==> config.mk <==
export PLATFORM = asap7
export DESIGN_NAME = fmu_issue_arbiter
export DESIGN_NICKNAME = d
export VERILOG_FILES = /design/src/rtl/fmu_issue_arbiter.sv
export SDC_FILE = /design/constraint.sdc
export NUM_CORES = 1
export LEC_CHECK = 0
export BUFFER_PORTS_ARGS = -buffer_cell BUFx2_ASAP7_75t_R
export CAP_MARGIN = 20
export CORE_MARGIN = 1
export CORE_UTILIZATION = 50
export CORNER = TC
export DETAILED_ROUTE_END_ITERATION = 16
export HOLD_SLACK_MARGIN = 5.0
export PLACE_DENSITY = 0.9
export REMOVE_ABC_BUFFERS = 1
export SYNTH_ARGS = -nofsm -noshare
export SYNTH_HDL_FRONTEND = slang
export SYNTH_SLANG_ARGS = --single-unit
==> constraint.sdc <==
# times in ps, capacitances in fF
create_clock -name clk -period 370 [get_ports clk]
set_input_delay 18.5 -clock clk [delete_from_list [all_inputs] [get_ports clk]]
set_output_delay 18.5 -clock clk [all_outputs]
set_load 0.5 [all_outputs]
==> src/rtl/fmu_issue_arbiter.sv <==
// Round-robin issue arbiter sharing one pipelined FMU among NUM_REQ requesters.
// Optional macro FMU_ARB_PRIO_EN gives requester 0 strict priority over the round-robin.
module fmu_issue_arbiter #(
  parameter int unsigned NUM_REQ = 4,
  parameter int unsigned OP_W    = 32,
  parameter int unsigned LAT     = 4
) (
  input  logic                    clk,
  input  logic                    rst_n,
  input  logic [NUM_REQ-1:0]      req_valid,
  input  logic [NUM_REQ*OP_W-1:0] req_a,
  input  logic [NUM_REQ*OP_W-1:0] req_b,
  output logic [NUM_REQ-1:0]      req_ready,
  output logic                    fmu_start,
  output logic [OP_W-1:0]         fmu_a,
  output logic [OP_W-1:0]         fmu_b,
  input  logic                    fmu_done,
  input  logic [OP_W-1:0]         fmu_result,
  output logic [NUM_REQ-1:0]      rsp_valid,
  output logic [OP_W-1:0]         rsp_data,
  output logic                    busy,
  output logic                    err
);

  localparam int unsigned ID_W = (NUM_REQ > 1) ? $clog2(NUM_REQ) : 1;
`ifdef FMU_ARB_PRIO_EN
  localparam bit PRIO_EN = 1'b1;
`else
  localparam bit PRIO_EN = 1'b0;
`endif

  logic [ID_W-1:0]    r_ptr;
  logic               r_start;
  logic [ID_W-1:0]    r_iss_id;
  logic [OP_W-1:0]    r_a;
  logic [OP_W-1:0]    r_b;
  logic [LAT:1]       r_tag_v;
  logic [ID_W-1:0]    r_tag_id [1:LAT];
  logic [NUM_REQ-1:0] r_rsp_v;
  logic [OP_W-1:0]    r_rsp_d;
  logic               r_err;

  logic               w_gnt_vld;
  logic [ID_W-1:0]    w_gnt_id;
  logic [ID_W-1:0]    w_ptr_nxt;
  logic               w_tag_v;
  logic [ID_W-1:0]    w_tag_id;

  // First valid requester at or after the pointer; requester 0 may pre-empt.
  always_comb begin
    logic [ID_W-1:0] idx;
    w_gnt_vld = 1'b0;
    w_gnt_id  = '0;
    idx       = '0;
    for (int unsigned k = 0; k < NUM_REQ; k++) begin
      idx = ID_W'((32'(r_ptr) + k) % NUM_REQ);
      if (!w_gnt_vld && req_valid[idx] && !(PRIO_EN && idx == '0)) begin
        w_gnt_vld = 1'b1;
        w_gnt_id  = idx;
      end
    end
    if (PRIO_EN && req_valid[0]) begin
      w_gnt_vld = 1'b1;
      w_gnt_id  = '0;
    end
    if (!rst_n) begin
      w_gnt_vld = 1'b0;
    end
  end

  always_comb begin
    w_ptr_nxt = ID_W'((32'(w_gnt_id) + 32'd1) % NUM_REQ);
    if (PRIO_EN && w_gnt_id == '0) begin
      w_ptr_nxt = r_ptr;
    end
  end

  always_comb begin
    req_ready = '0;
    if (w_gnt_vld) begin
      req_ready[w_gnt_id] = 1'b1;
    end
  end

  // Issue stage; operands hold when nothing is granted.
  always_ff @(posedge clk or negedge rst_n) begin
    if (!rst_n) begin
      r_ptr    <= '0;
      r_start  <= 1'b0;
      r_iss_id <= '0;
      r_a      <= '0;
      r_b      <= '0;
    end else begin
      r_start <= w_gnt_vld;
      if (w_gnt_vld) begin
        r_iss_id <= w_gnt_id;
        r_a      <= req_a[w_gnt_id*OP_W +: OP_W];
        r_b      <= req_b[w_gnt_id*OP_W +: OP_W];
        r_ptr    <= w_ptr_nxt;
      end
    end
  end

  // Issue register acts as stage 0; stage LAT lines up with fmu_done.
  always_ff @(posedge clk or negedge rst_n) begin
    if (!rst_n) begin
      r_tag_v <= '0;
      for (int unsigned k = 1; k <= LAT; k++) begin
        r_tag_id[k] <= '0;
      end
    end else begin
      r_tag_v[1]  <= r_start;
      r_tag_id[1] <= r_iss_id;
      for (int unsigned k = 2; k <= LAT; k++) begin
        r_tag_v[k]  <= r_tag_v[k-1];
        r_tag_id[k] <= r_tag_id[k-1];
      end
    end
  end

  assign w_tag_v  = r_tag_v[LAT];
  assign w_tag_id = r_tag_id[LAT];

  // Response steering; a done/tag disagreement is suppressed and latched as err.
  always_ff @(posedge clk or negedge rst_n) begin
    if (!rst_n) begin
      r_rsp_v <= '0;
      r_rsp_d <= '0;
      r_err   <= 1'b0;
    end else begin
      r_rsp_v <= '0;
      if (fmu_done && w_tag_v) begin
        r_rsp_v <= NUM_REQ'(1) << w_tag_id;
        r_rsp_d <= fmu_result;
      end
      if (fmu_done != w_tag_v) begin
        r_err <= 1'b1;
      end
    end
  end

  assign fmu_start = r_start;
  assign fmu_a     = r_a;
  assign fmu_b     = r_b;
  assign rsp_valid = r_rsp_v;
  assign rsp_data  = r_rsp_d;
  assign err       = r_err;
  assign busy      = r_start | (|r_tag_v) | (|r_rsp_v);

endmodule

==> impl_results.md, run 1 <==
* I/O pin count at 402
* CTS sink count at approximately 120
* Area delta synth->final at 47.8%
* Placer Congestion at ~0.60
* Worst Skew at about 4.5 ps
* FF+latch count, synth at ~120
* Fmax at between 2000 and 3000 MHz
* Post-layout min period at roughly 360 ps
* Cell Chain, Critical Path: AO21x1 -> NAND2x1 -> OA21x2 -> BUFx3 -> AND3x1 -> BUFx2
* Crit share post-route at between 90% and 100%
* Internal power at approximately 1.4 mW
* Largest net degree at the start of global routing at 95
* Area of the multi-input gates at between 60 and 70 sq um
* HP Class: in2reg
* Fill cells at approximately 1000
* Grt ovf at 0
* Reg2Reg Setup Slack at 13 ps
* Layout cell share with drive strength beyond 1 at 65.7%
* Crit Path Category: reg2out
* M2 Wirelength at 1140 um
* CP max-delay cell: DFFASRHQNx1
* Die height at roughly 18 um
* Register area share after synthesis at around 36%
* Pwr/cell area at between 10000 and 15000 mW/mm^2
* Initial core utilization at between 50% and 60%
* Net Sw Power at 0.786 mW
* Root buffer cell: BUFx4
* Register area at ~45 sq um
* CP Data Arrival Time at ~350 ps
* Maximum vdd ir drop at 0.00592 V
* Warnings from Yosys at 1
* Yosys cell types at 26
* Crit Path Max Fanout at 35
* Hold Vio Cnt, Final at 0
* Mapped Avg Cell Area at roughly 0.14 sq um
* CTS buffer count at 17
* Startpoint Class: register
* Core region area at around 250 sq um
* FF-to-FF End: fmu_b[24]
* # nets final at ~1900
* Dpl hpwl at ~2700 um
* Hold path cells at 5
* First-pass GRT wire length at ~6600 um
* Switch share at 35.5%
* Commonest cells after routing, fill and taps aside: 685 x BUFx2, 131 x AND2x2, 129 x OA211x2
* Cell row count at 58
* Routed wire length per instance at between 2 and 2.5 um
* Slew Viols, Final at 0
* Reg2reg path depth at 7
* Critical Path End Type: primary output
* CTS tree: built
* Final core utilization at about three quarters
* Port Buffers at between 400 and 500
* Worst slew pin tran at between 200 and 250 ps
* DRT Wirelength at roughly 4300 um
* M3 WL at between 2000 and 2500 um
* Leading cell type in the layout, fill and taps excluded: BUFx2
* Wire length on M4 at ~840 um
* Mapped Cells at 896
* TNS Setup at 0 ps
* H-tree levels at 4
* Flop pwr share at 24.4%
* Via-per-instance ratio at ~7.3
* Crit-path max cell delay at 81 ps
* DIE WIDTH at ~18 um
* Die ar. at ~310 sq um
* Clock Latency Late Sink at 81 ps
* Inserted Diodes at 0
* Clock Tree Buf Depth at 2
* Req. time, crit path at 352 ps
* Share of power burned in combinational logic at a little under three fifths
* Hold Crit Start: fmu_result[24]
* Relative slew margins at between 20% and 30%
* Gr usage total at 16.1%
* Power Total at 2.21 mW
* Synthesized cell area at about 120 sq um
* Initial DRC Count at 316
* Final setup fails at 0
* Vias in the first global route at ~12000
* Hold endpoint: rsp_data[24]
* Vias at 12900
* Crit Reg-Reg Startpoint: r_ptr[1]
* RSZ-0062 raised after global routing: yes
* ANT nets after route at 0
* First drt pass iteration count at 5
* Post-route DRC at 0
* Status: finished clean
* LEAKAGE at around 130 nW
* Clock Power Share at between 10% and 20%
* MaxCap Viol Count at 0
* CTS clk-pin slew, worst paths at around 13 ps
-- per-stage QoR --
step	cell area (sq um)	worst slack [ps]	instances	hold WS (ps)
6_report	183	6.48	1774	8.90
5_1_grt	183	-3.37	1774	5.26
4_1_cts	183	2.19	1770	5.16
3_5_place_dp	157	47.7	1456	26.1
3_3_place_gp	157	52.3	1456	25.3
2_1_floorplan	121	-197	912	-2.66
-- cell usage after synthesis --
| cell | count | area share [%] |
|---|---|---|
| OR2x2 | 3 | 0.21 |
| AO22x1 | 1 | 0.11 |
| AO221x1 | 65 | 7.6 |
| AO21x1 | 38 | 2.7 |
| OR3x1 | 66 | 4.7 |
| INVx2 | 2 | 0.094 |
| BUFx2 | 87 | 5.1 |
| AND2x2 | 131 | 9.2 |
| AOI221x1 | 2 | 0.33 |
| DFFASRHQNx1 | 118 | 36 |
| AO31x2 | 64 | 12 |
| INVx1 | 120 | 4.2 |
| NAND2x2 | 1 | 0.12 |
| BUFx3 | 8 | 0.56 |
| OAI21x1 | 2 | 0.19 |
| OA21x2 | 10 | 0.82 |
| BUFx6f | 2 | 0.24 |
| TIEHIx1 | 1 | 0.035 |
| OA211x2 | 129 | 12 |
| NAND2x1 | 3 | 0.21 |
| AND4x1 | 2 | 0.16 |
| XNOR2x2 | 1 | 0.13 |
| AOI21x1 | 1 | 0.094 |
| BUFx4f | 4 | 0.38 |
| AND3x1 | 34 | 2.4 |
| INVx3 | 1 | 0.059 |
-- final cells by class --
class,instances,area share [%]
multi-input combinational,553,36.0
sequential,118,24.4
clock buffer,26,2.65
inverter,123,2.97
timing repair buffer,715,29.1
clock inverter,5,0.215
tie,118,2.82
tap,116,1.85
-- how the worst max path moves through the flow --
| stage | from | endpoint | depth (start not counted) |
|---|---|---|---|
| 6_report | r_ptr[0] | req_ready[3] | 6 |
| 5_1_grt | r_ptr[0] | req_ready[3] | 6 |
| 4_1_cts | r_ptr[0] | req_ready[3] | 6 |
| 3_5_place_dp | r_ptr[1] | fmu_a[6] | 6 |
| 3_3_place_gp | r_ptr[1] | fmu_a[21] | 6 |
| 2_1_floorplan | req_valid[3] | fmu_a[0] | 5 |
-- registers in the layout (all words and copies together), names as in the netlist, 2 cells and up --
signal,flops
fmu_a,32
fmu_b,32
rsp_data,32
r_tag_id,6
r_tag_v,4
rsp_valid,4
r_iss_id,2
r_ptr,2
w_tag_id,2
-- layer usage --
metal	track usage, %	share of wire (%)
M4	8.46	19
M6	0	0
M7	0	0
M3	32.7	48
M5	5.87	5.9
M2	32.4	26
-- power by group through the flow --
| stage | Clock (mW) | Combinational [mW] | Sequential, mW |
|---|---|---|---|
| after floorplan | 0 | 0.774 | 0.539 |
| after global placement | 0 | 1.07 | 0.543 |
| after detailed placement | 0 | 1.09 | 0.545 |
| after CTS | 0.430 | 1.21 | 0.539 |
| after global routing | 0.443 | 1.29 | 0.544 |
| final | 0.429 | 1.25 | 0.540 |
-- timing repair --
item	CTS	global route
resized for setup	8	2
hold buffers	283	0
setup buffers	0	4
endpoints found under the setup margin	2	4
endpoints found under the hold margin	114	0
-- cells by family after synthesis --
kind of cell    share of synthesized area (%)
flops                                    36.1
simple gates                             17.0
other cells                            0.0353
buf+inv                                  10.7
compound gates                           36.1
xor+xnor                                0.129
-- worst max-delay path: cells and delay by family, from the launching register on --
kind                   cells  cell delay, ps
AO/OA/AOI/OAI              2              61
buffers and inverters      2              60
flip-flops                 1              81
AND/OR/NAND/NOR            2              54
Power figures use the tool's default switching activity.
==> inputs of run 2 (changes only) <==
--- a/config.mk
+++ b/config.mk
@@ -5,14 +5,16 @@
 export SDC_FILE = /design/constraint.sdc
 export NUM_CORES = 1
 export LEC_CHECK = 0
-export BUFFER_PORTS_ARGS = -buffer_cell BUFx2_ASAP7_75t_R
 export CAP_MARGIN = 20
+export CELL_PAD_IN_SITES_DETAIL_PLACEMENT = 0
+export CELL_PAD_IN_SITES_GLOBAL_PLACEMENT = 1
 export CORE_MARGIN = 1
-export CORE_UTILIZATION = 50
+export CORE_UTILIZATION = 49
 export CORNER = TC
 export DETAILED_ROUTE_END_ITERATION = 16
+export DONT_BUFFER_PORTS = 1
 export HOLD_SLACK_MARGIN = 5.0
-export PLACE_DENSITY = 0.9
+export PLACE_DENSITY = 0.91
 export REMOVE_ABC_BUFFERS = 1
 export SYNTH_ARGS = -nofsm -noshare
 export SYNTH_HDL_FRONTEND = slang
==> run 2 against run 1 <==
  * Flip-flop and latch count unchanged
  * Clock skew rose by 0.59 ps
  * Critical path depth fell by 1
  * Combinational power fell by 8%
  * Clock-buffer cell count is 5 lower
  * Worst hold slack better by 0.33 ps
  * Largest power group unchanged
==> impl_results.md, run 2 (synthesized netlist as in run 1, its figures left out) <==
* Initial DRC Count at approximately 370
* Req. time, crit path at approximately 350 ps
* Dpl ws at 53.7 ps
* Fill cells at around 1200
* Grt ovf at 0
* Placer Congestion at 0.587
* Routed wire length per instance at between 2 and 3 um
* Relative slew margins at between 20% and 30%
* Slack of the critical path at 3.90 ps
* DIE WIDTH at 17.9 um
* Initial core utilization at approximately half
* Crit Path Category: reg2out
* CP max-delay cell: DFFASRHQNx1
* H-tree levels at 4
* Largest net degree at the start of global routing at 119
* CTS tree: built
* HP Class: in2reg
* Final setup fails at 0
* Startpoint Class: register
* Leading cell type in the layout, fill and taps excluded: BUFx2
* Core region area at between 200 and 250 sq um
* Crit-path leading delay family: flip-flops
* Finished Layout Cells at about 1400
* Clock Latency Late Sink at around 83 ps
* Via-per-instance ratio at between 7 and 8
* Pwr/cell area at 13500 mW/mm^2
* MaxCap Viol Count at 0
* Vias in the first global route at 9631
* CP Data Arrival Time at around 350 ps
* Gr usage total at 13.1%
* Critical Path End Type: primary output
* Inserted Diodes at 0
* Cell row count at 58
* Vias at about 11000
* Status: finished clean
* Fmax at ~2700 MHz
* Register area at approximately 45 sq um
* Maximum vdd ir drop at between 0.005 and 0.006 V
* Layout cell share with drive strength beyond 1 at a little under three fifths
* Port Buffers at 0
* Worst slew pin tran at between 200 and 250 ps
* Die height at 17.9 um
* Hold Vio Cnt, Final at 0
* Commonest cells after routing, fill and taps aside: 328 x BUFx2, 131 x AND2x2, 129 x OA211x2
* Crit-path max cell delay at 76 ps
* TNS Setup at 0 ps
* Worst hold slack at 9.23 ps
* DRT Wirelength at roughly 3800 um
* CTS clk-pin slew, worst paths at between 15 and 20 ps
* Dpl hpwl at between 2000 and 2500 um
* Area of the multi-input gates at roughly 66 sq um
* CTS buffer count at 17
* LEAKAGE at approximately 110 nW
* CTS sink count at ~120
* Post-route DRC at 0
* Crit share post-route at 98.9%
* Die ar. at roughly 320 sq um
* Slew Viols, Final at 0
* Area delta synth->final at 26.7%
* I/O pin count at 402
* # nets final at ~1600
* Crit Path Max Fanout at between 60 and 70
* Root buffer cell: BUFx4
* Power Total at 2.11 mW
* First drt pass iteration count at 5
* Cell Chain, Critical Path: AO21x1 -> NAND2x1 -> OA21x2 -> BUFx6f -> AND3x1
* Buf+Inv Stages, Crit Path at 1
* Cells after DPL at ~1100
* Post-layout min period at ~370 ps
* Clock Tree Buf Depth at 2
* ANT nets after route at 0
* Worst Skew at just over 5 ps
* First-pass GRT wire length at between 5000 and 6000 um
-- run 2: cell count changes in the layout (fill, tap and decap cells not counted) --
| cell | previous run | this run |
|---|---|---|
| INVx3 | 4 | 3 |
| BUFx4 | 1 | 2 |
| INVx4 | 2 | 3 |
| CKINVDCx5p33 | 0 | 2 |
| BUFx8 | 3 | 2 |
| BUFx10 | 21 | 20 |
| BUFx2 | 685 | 328 |
| INVx5 | 0 | 3 |
| INVx6 | 0 | 1 |
| BUFx6f | 9 | 5 |
| BUFx3 | 22 | 19 |
-- run 2: worst reg2reg max path: stages, from the launching register on --
cell and delay, ps:
DFFASRHQNx1 80, OAI21x1 18, AO221x1 38, BUFx3 42, OA211x2 95, OR3x1 33, AO31x2 22, BUFx2 18
-- run 2: per-layer routing --
layer  global-route usage [%]  vias to the layer above  wire length, um
M2                       26.3                     5515              998
M6                          0                        0                4
M1                          -                     3880                -
M7                          0                        -                0
M5                       6.36                        4              310
M4                       8.34                      293              764
M3                       24.0                     1361             1740
-- run 2: path summary, 6_finish.rpt --
kind,startpoint,endpoint,slack [ps],cells after the start
setup / recovery,r_ptr[0],req_ready[2],4,5
hold / removal,req_b[85],fmu_b[21],9,4
setup reg to reg,r_ptr[1],fmu_b[26],16,7
hold reg to reg,r_tag_id[4],r_tag_id[2],43,1
max in group asynchronous,rst_n,fmu_b[13],266,5
min in group asynchronous,rst_n,rsp_data[4],23,5
-- run 2: timing repair --
item / 4_1_cts / 5_1_grt
endpoints found under the setup margin: 0 / 2
hold endpoints to repair: 222 / 56
hold buffers: 218 / 111
setup buffers: 0 / 4
-- run 2: area by class of cell --
cell class | instances | share of cell area, %
tap | 116 | 2.15
multi-input combinational | 553 | 42.0
inverter | 123 | 3.46
tie | 118 | 3.29
clock inverter | 11 | 0.938
sequential | 118 | 28.5
clock buffer | 21 | 2.58
timing repair buffer | 355 | 17.1
-- run 2: power breakdown --
part	leakage [nW]	internal (mW)	switching (mW)
Combinational	81.3	0.603	0.552
Sequential	20.4	0.497	0.0410
Clock	7.30	0.241	0.180
Total	109	1.34	0.772
-- run 2: stage by stage --
step | utilization, % | area [sq um]
detailed placement | 51.1 | 127
finish | 63.2 | 157
floorplan | - | 121
global route | 63.2 | 157
global placement | 51.1 | 127
CTS | 59.8 | 149
==> inputs of run 3 (changes only) <==
--- a/config.mk
+++ b/config.mk
@@ -5,16 +5,16 @@
 export SDC_FILE = /design/constraint.sdc
 export NUM_CORES = 1
 export LEC_CHECK = 0
+export BUFFER_PORTS_ARGS = -buffer_cell BUFx2_ASAP7_75t_R
 export CAP_MARGIN = 20
 export CELL_PAD_IN_SITES_DETAIL_PLACEMENT = 0
 export CELL_PAD_IN_SITES_GLOBAL_PLACEMENT = 1
 export CORE_MARGIN = 1
-export CORE_UTILIZATION = 49
+export CORE_UTILIZATION = 38
 export CORNER = TC
 export DETAILED_ROUTE_END_ITERATION = 16
-export DONT_BUFFER_PORTS = 1
 export HOLD_SLACK_MARGIN = 5.0
-export PLACE_DENSITY = 0.91
+export PLACE_DENSITY = 0.9
 export REMOVE_ABC_BUFFERS = 1
 export SYNTH_ARGS = -nofsm -noshare
 export SYNTH_HDL_FRONTEND = slang
==> run 3 against run 2 <==
  * Via count rose by 16%
  * First-iteration DRC count rose by 1.6%
  * Non-clock buffer count rose by 432
  * Utilization fell by 4.2 points
  * Worst hold slack got worse by 7.7 ps
  * Design area rose by 20%
  * Wire length rose by 13%
  * Critical path depth rose by 4
  * Combinational power rose by 13%
  * Fmax fell by 0.26%
  * Critical path type is now reg2reg
  * Critical endpoint is now fmu_a[2]
  * Largest power group unchanged
==> impl_results.md, run 3 (synthesized netlist as in run 1, its figures left out) <==
* Status: finished clean
* I/O pin count at ~400
* CTS buffer count at 17
* First drt pass iteration count at 4
* Critical Path End Type: register
* Crit Path Category: reg2reg
* RSZ-0062 raised after global routing: yes
* CP Data Arrival Time at about 430 ps
* Port Buffers at around 400
* Placer Congestion at ~0.59
* Cell row count at 66
* Root buffer cell: BUFx4
* Leading cell type in the layout, fill and taps excluded: BUFx2
* Commonest cells after routing, fill and taps aside: 750 x BUFx2, 131 x AND2x2, 129 x OA211x2
* Vias in the first global route at around 12000
* Via-per-instance ratio at 6.88
* Routed wire length per instance at 2.31 um
* HP Class: in2async
* Maximum vdd ir drop at 0.00477 V
* Layout cell share with drive strength beyond 1 at between 60% and 70%
* DRT Wirelength at approximately 4300 um
* Dpl hpwl at approximately 2800 um
* Pwr/cell area at 11900 mW/mm^2
* Fmax at between 2000 and 3000 MHz
* Crit Path Max Fanout at 42
* Crit share post-route at ~100%
* Slew Viols, Final at 0
* Crit Reg-Reg Startpoint: r_ptr[0]
* DIE WIDTH at around 20 um
* LEAKAGE at around 140 nW
* Vias at between 10000 and 15000
* Final core utilization at between 50% and 60%
* Core region area at 320 sq um
* Clock Tree Buf Depth at 2
* Die ar. at 402 sq um
* Reg2reg path depth at 9
* Worst Skew at ~4.8 ps
* Startpoint Class: register
* Grt ovf at 0
* Die height at roughly 20 um
* Gr usage total at approximately an eighth
* Inserted Diodes at 0
* Post-route DRC at 0
* FF-to-FF End: fmu_a[2]
* Largest net degree at the start of global routing at approximately 120
* MaxCap Viol Count at 0
* Relative slew margins at approximately 16%
* Fill cells at 1532
* Area delta synth->final at 52.4%
* CTS sink count at 118
* Slack of the critical path at roughly 2.9 ps
* First-pass GRT wire length at ~6400 um
* # nets final at a little over 2000
* Req. time, crit path at about 440 ps
* CTS tree: built
* Worst slew pin tran at 269 ps
* Dpl ws at 62.8 ps
* ANT nets after route at 0
* Reg2Reg Setup Slack at between 2 and 3 ps
* H-tree levels at 4
* Clock Latency Late Sink at ~83 ps
* Post-layout min period at about 370 ps
* Final setup fails at 0
* CP Launch Point: r_ptr[0]
* Hold Vio Cnt, Final at 0
* Initial DRC Count at around 370
* CTS clk-pin slew, worst paths at between 10 and 15 ps
* Initial core utilization at 38.7%
==> run 3: cell types whose count changed in the layout (fill, tap and decap cells not counted) <==
cell | before | now
BUFx10 | 20 | 18
BUFx2 | 328 | 750
BUFx3 | 19 | 23
BUFx4 | 2 | 1
BUFx4f | 0 | 1
BUFx5 | 0 | 1
BUFx6f | 5 | 12
BUFx8 | 2 | 1
CKINVDCx5p33 | 2 | 0
INVx3 | 3 | 5
INVx4 | 3 | 2
INVx5 | 3 | 2
INVx6 | 1 | 4
==> run 3: layout make-up <==
type	instances	area [sq um]	share of cell area, %
inverter	123	5.44	2.88
tie	118	5.16	2.73
timing repair buffer	787	58.7	31.1
clock inverter	12	1.14	0.602
clock buffer	20	3.95	2.09
tap	132	3.85	2.04
multi-input combinational	553	65.9	34.9
sequential	118	44.7	23.7
==> run 3: timing repair <==
action / in CTS / in global routing
gates resized for setup: 1 / 7
pin swaps: 0 / 1
hold buffers: 302 / 48
endpoints found under the hold margin: 216 / 60
gates cloned: 0 / 0
setup buffers: 3 / 5
setup endpoints to repair: 4 / 4
==> run 3: critical path, stage by stage, from the launching register on <==
cell	delay, ps
DFFASRHQNx1	76
BUFx3	29
AOI221x1	26
BUFx6f	37
OR2x2	31
BUFx6f	25
AO221x1	39
BUFx2	20
AO31x2	20
BUFx2	17
==> run 3: worst max-delay path by stage <==
stage	slack, ps	end
after floorplan	-197	fmu_a[0]
after global placement	64	fmu_b[11]
after detailed placement	63	fmu_b[13]
after CTS	0.4	req_ready[0]
after global routing	-1	req_ready[3]
final	3	fmu_a[2]
==> run 3: through the flow <==
stage          TNS [ps]  area [sq um]  power [mW]  hold WS (ps)  cells
4_1_cts               0           185        2.21          5.01   1810
3_3_place_gp          0           157        1.64          46.1   1473
2_1_floorplan    -13830           121        1.31         -2.66    912
3_5_place_dp          0           157        1.65          46.0   1473
6_report              0           189        2.25          1.52   1863
5_1_grt           -1.34           189        2.33          5.03   1863
==> run 3: power by group <==
part | total [mW] | switching [mW] | leakage, nW | internal [mW]
sequential | 0.536 | 0.0398 | 20.4 | 0.497
combinational | 1.30 | 0.594 | 112 | 0.703
clock | 0.420 | 0.182 | 7.26 | 0.238
total | 2.25 | 0.816 | 140 | 1.44
==> run 3: per-layer routing <==
metal  vias to the layer above  global-route usage (%)  wire, um
M7                           -                       0         0
M6                           0                       0         0
M5                           0                    5.14       257
M4                         230                    7.87       768
M3                        1254                    24.1      2000
M2                        6594                    24.4      1280
M1                        4744                       -         -
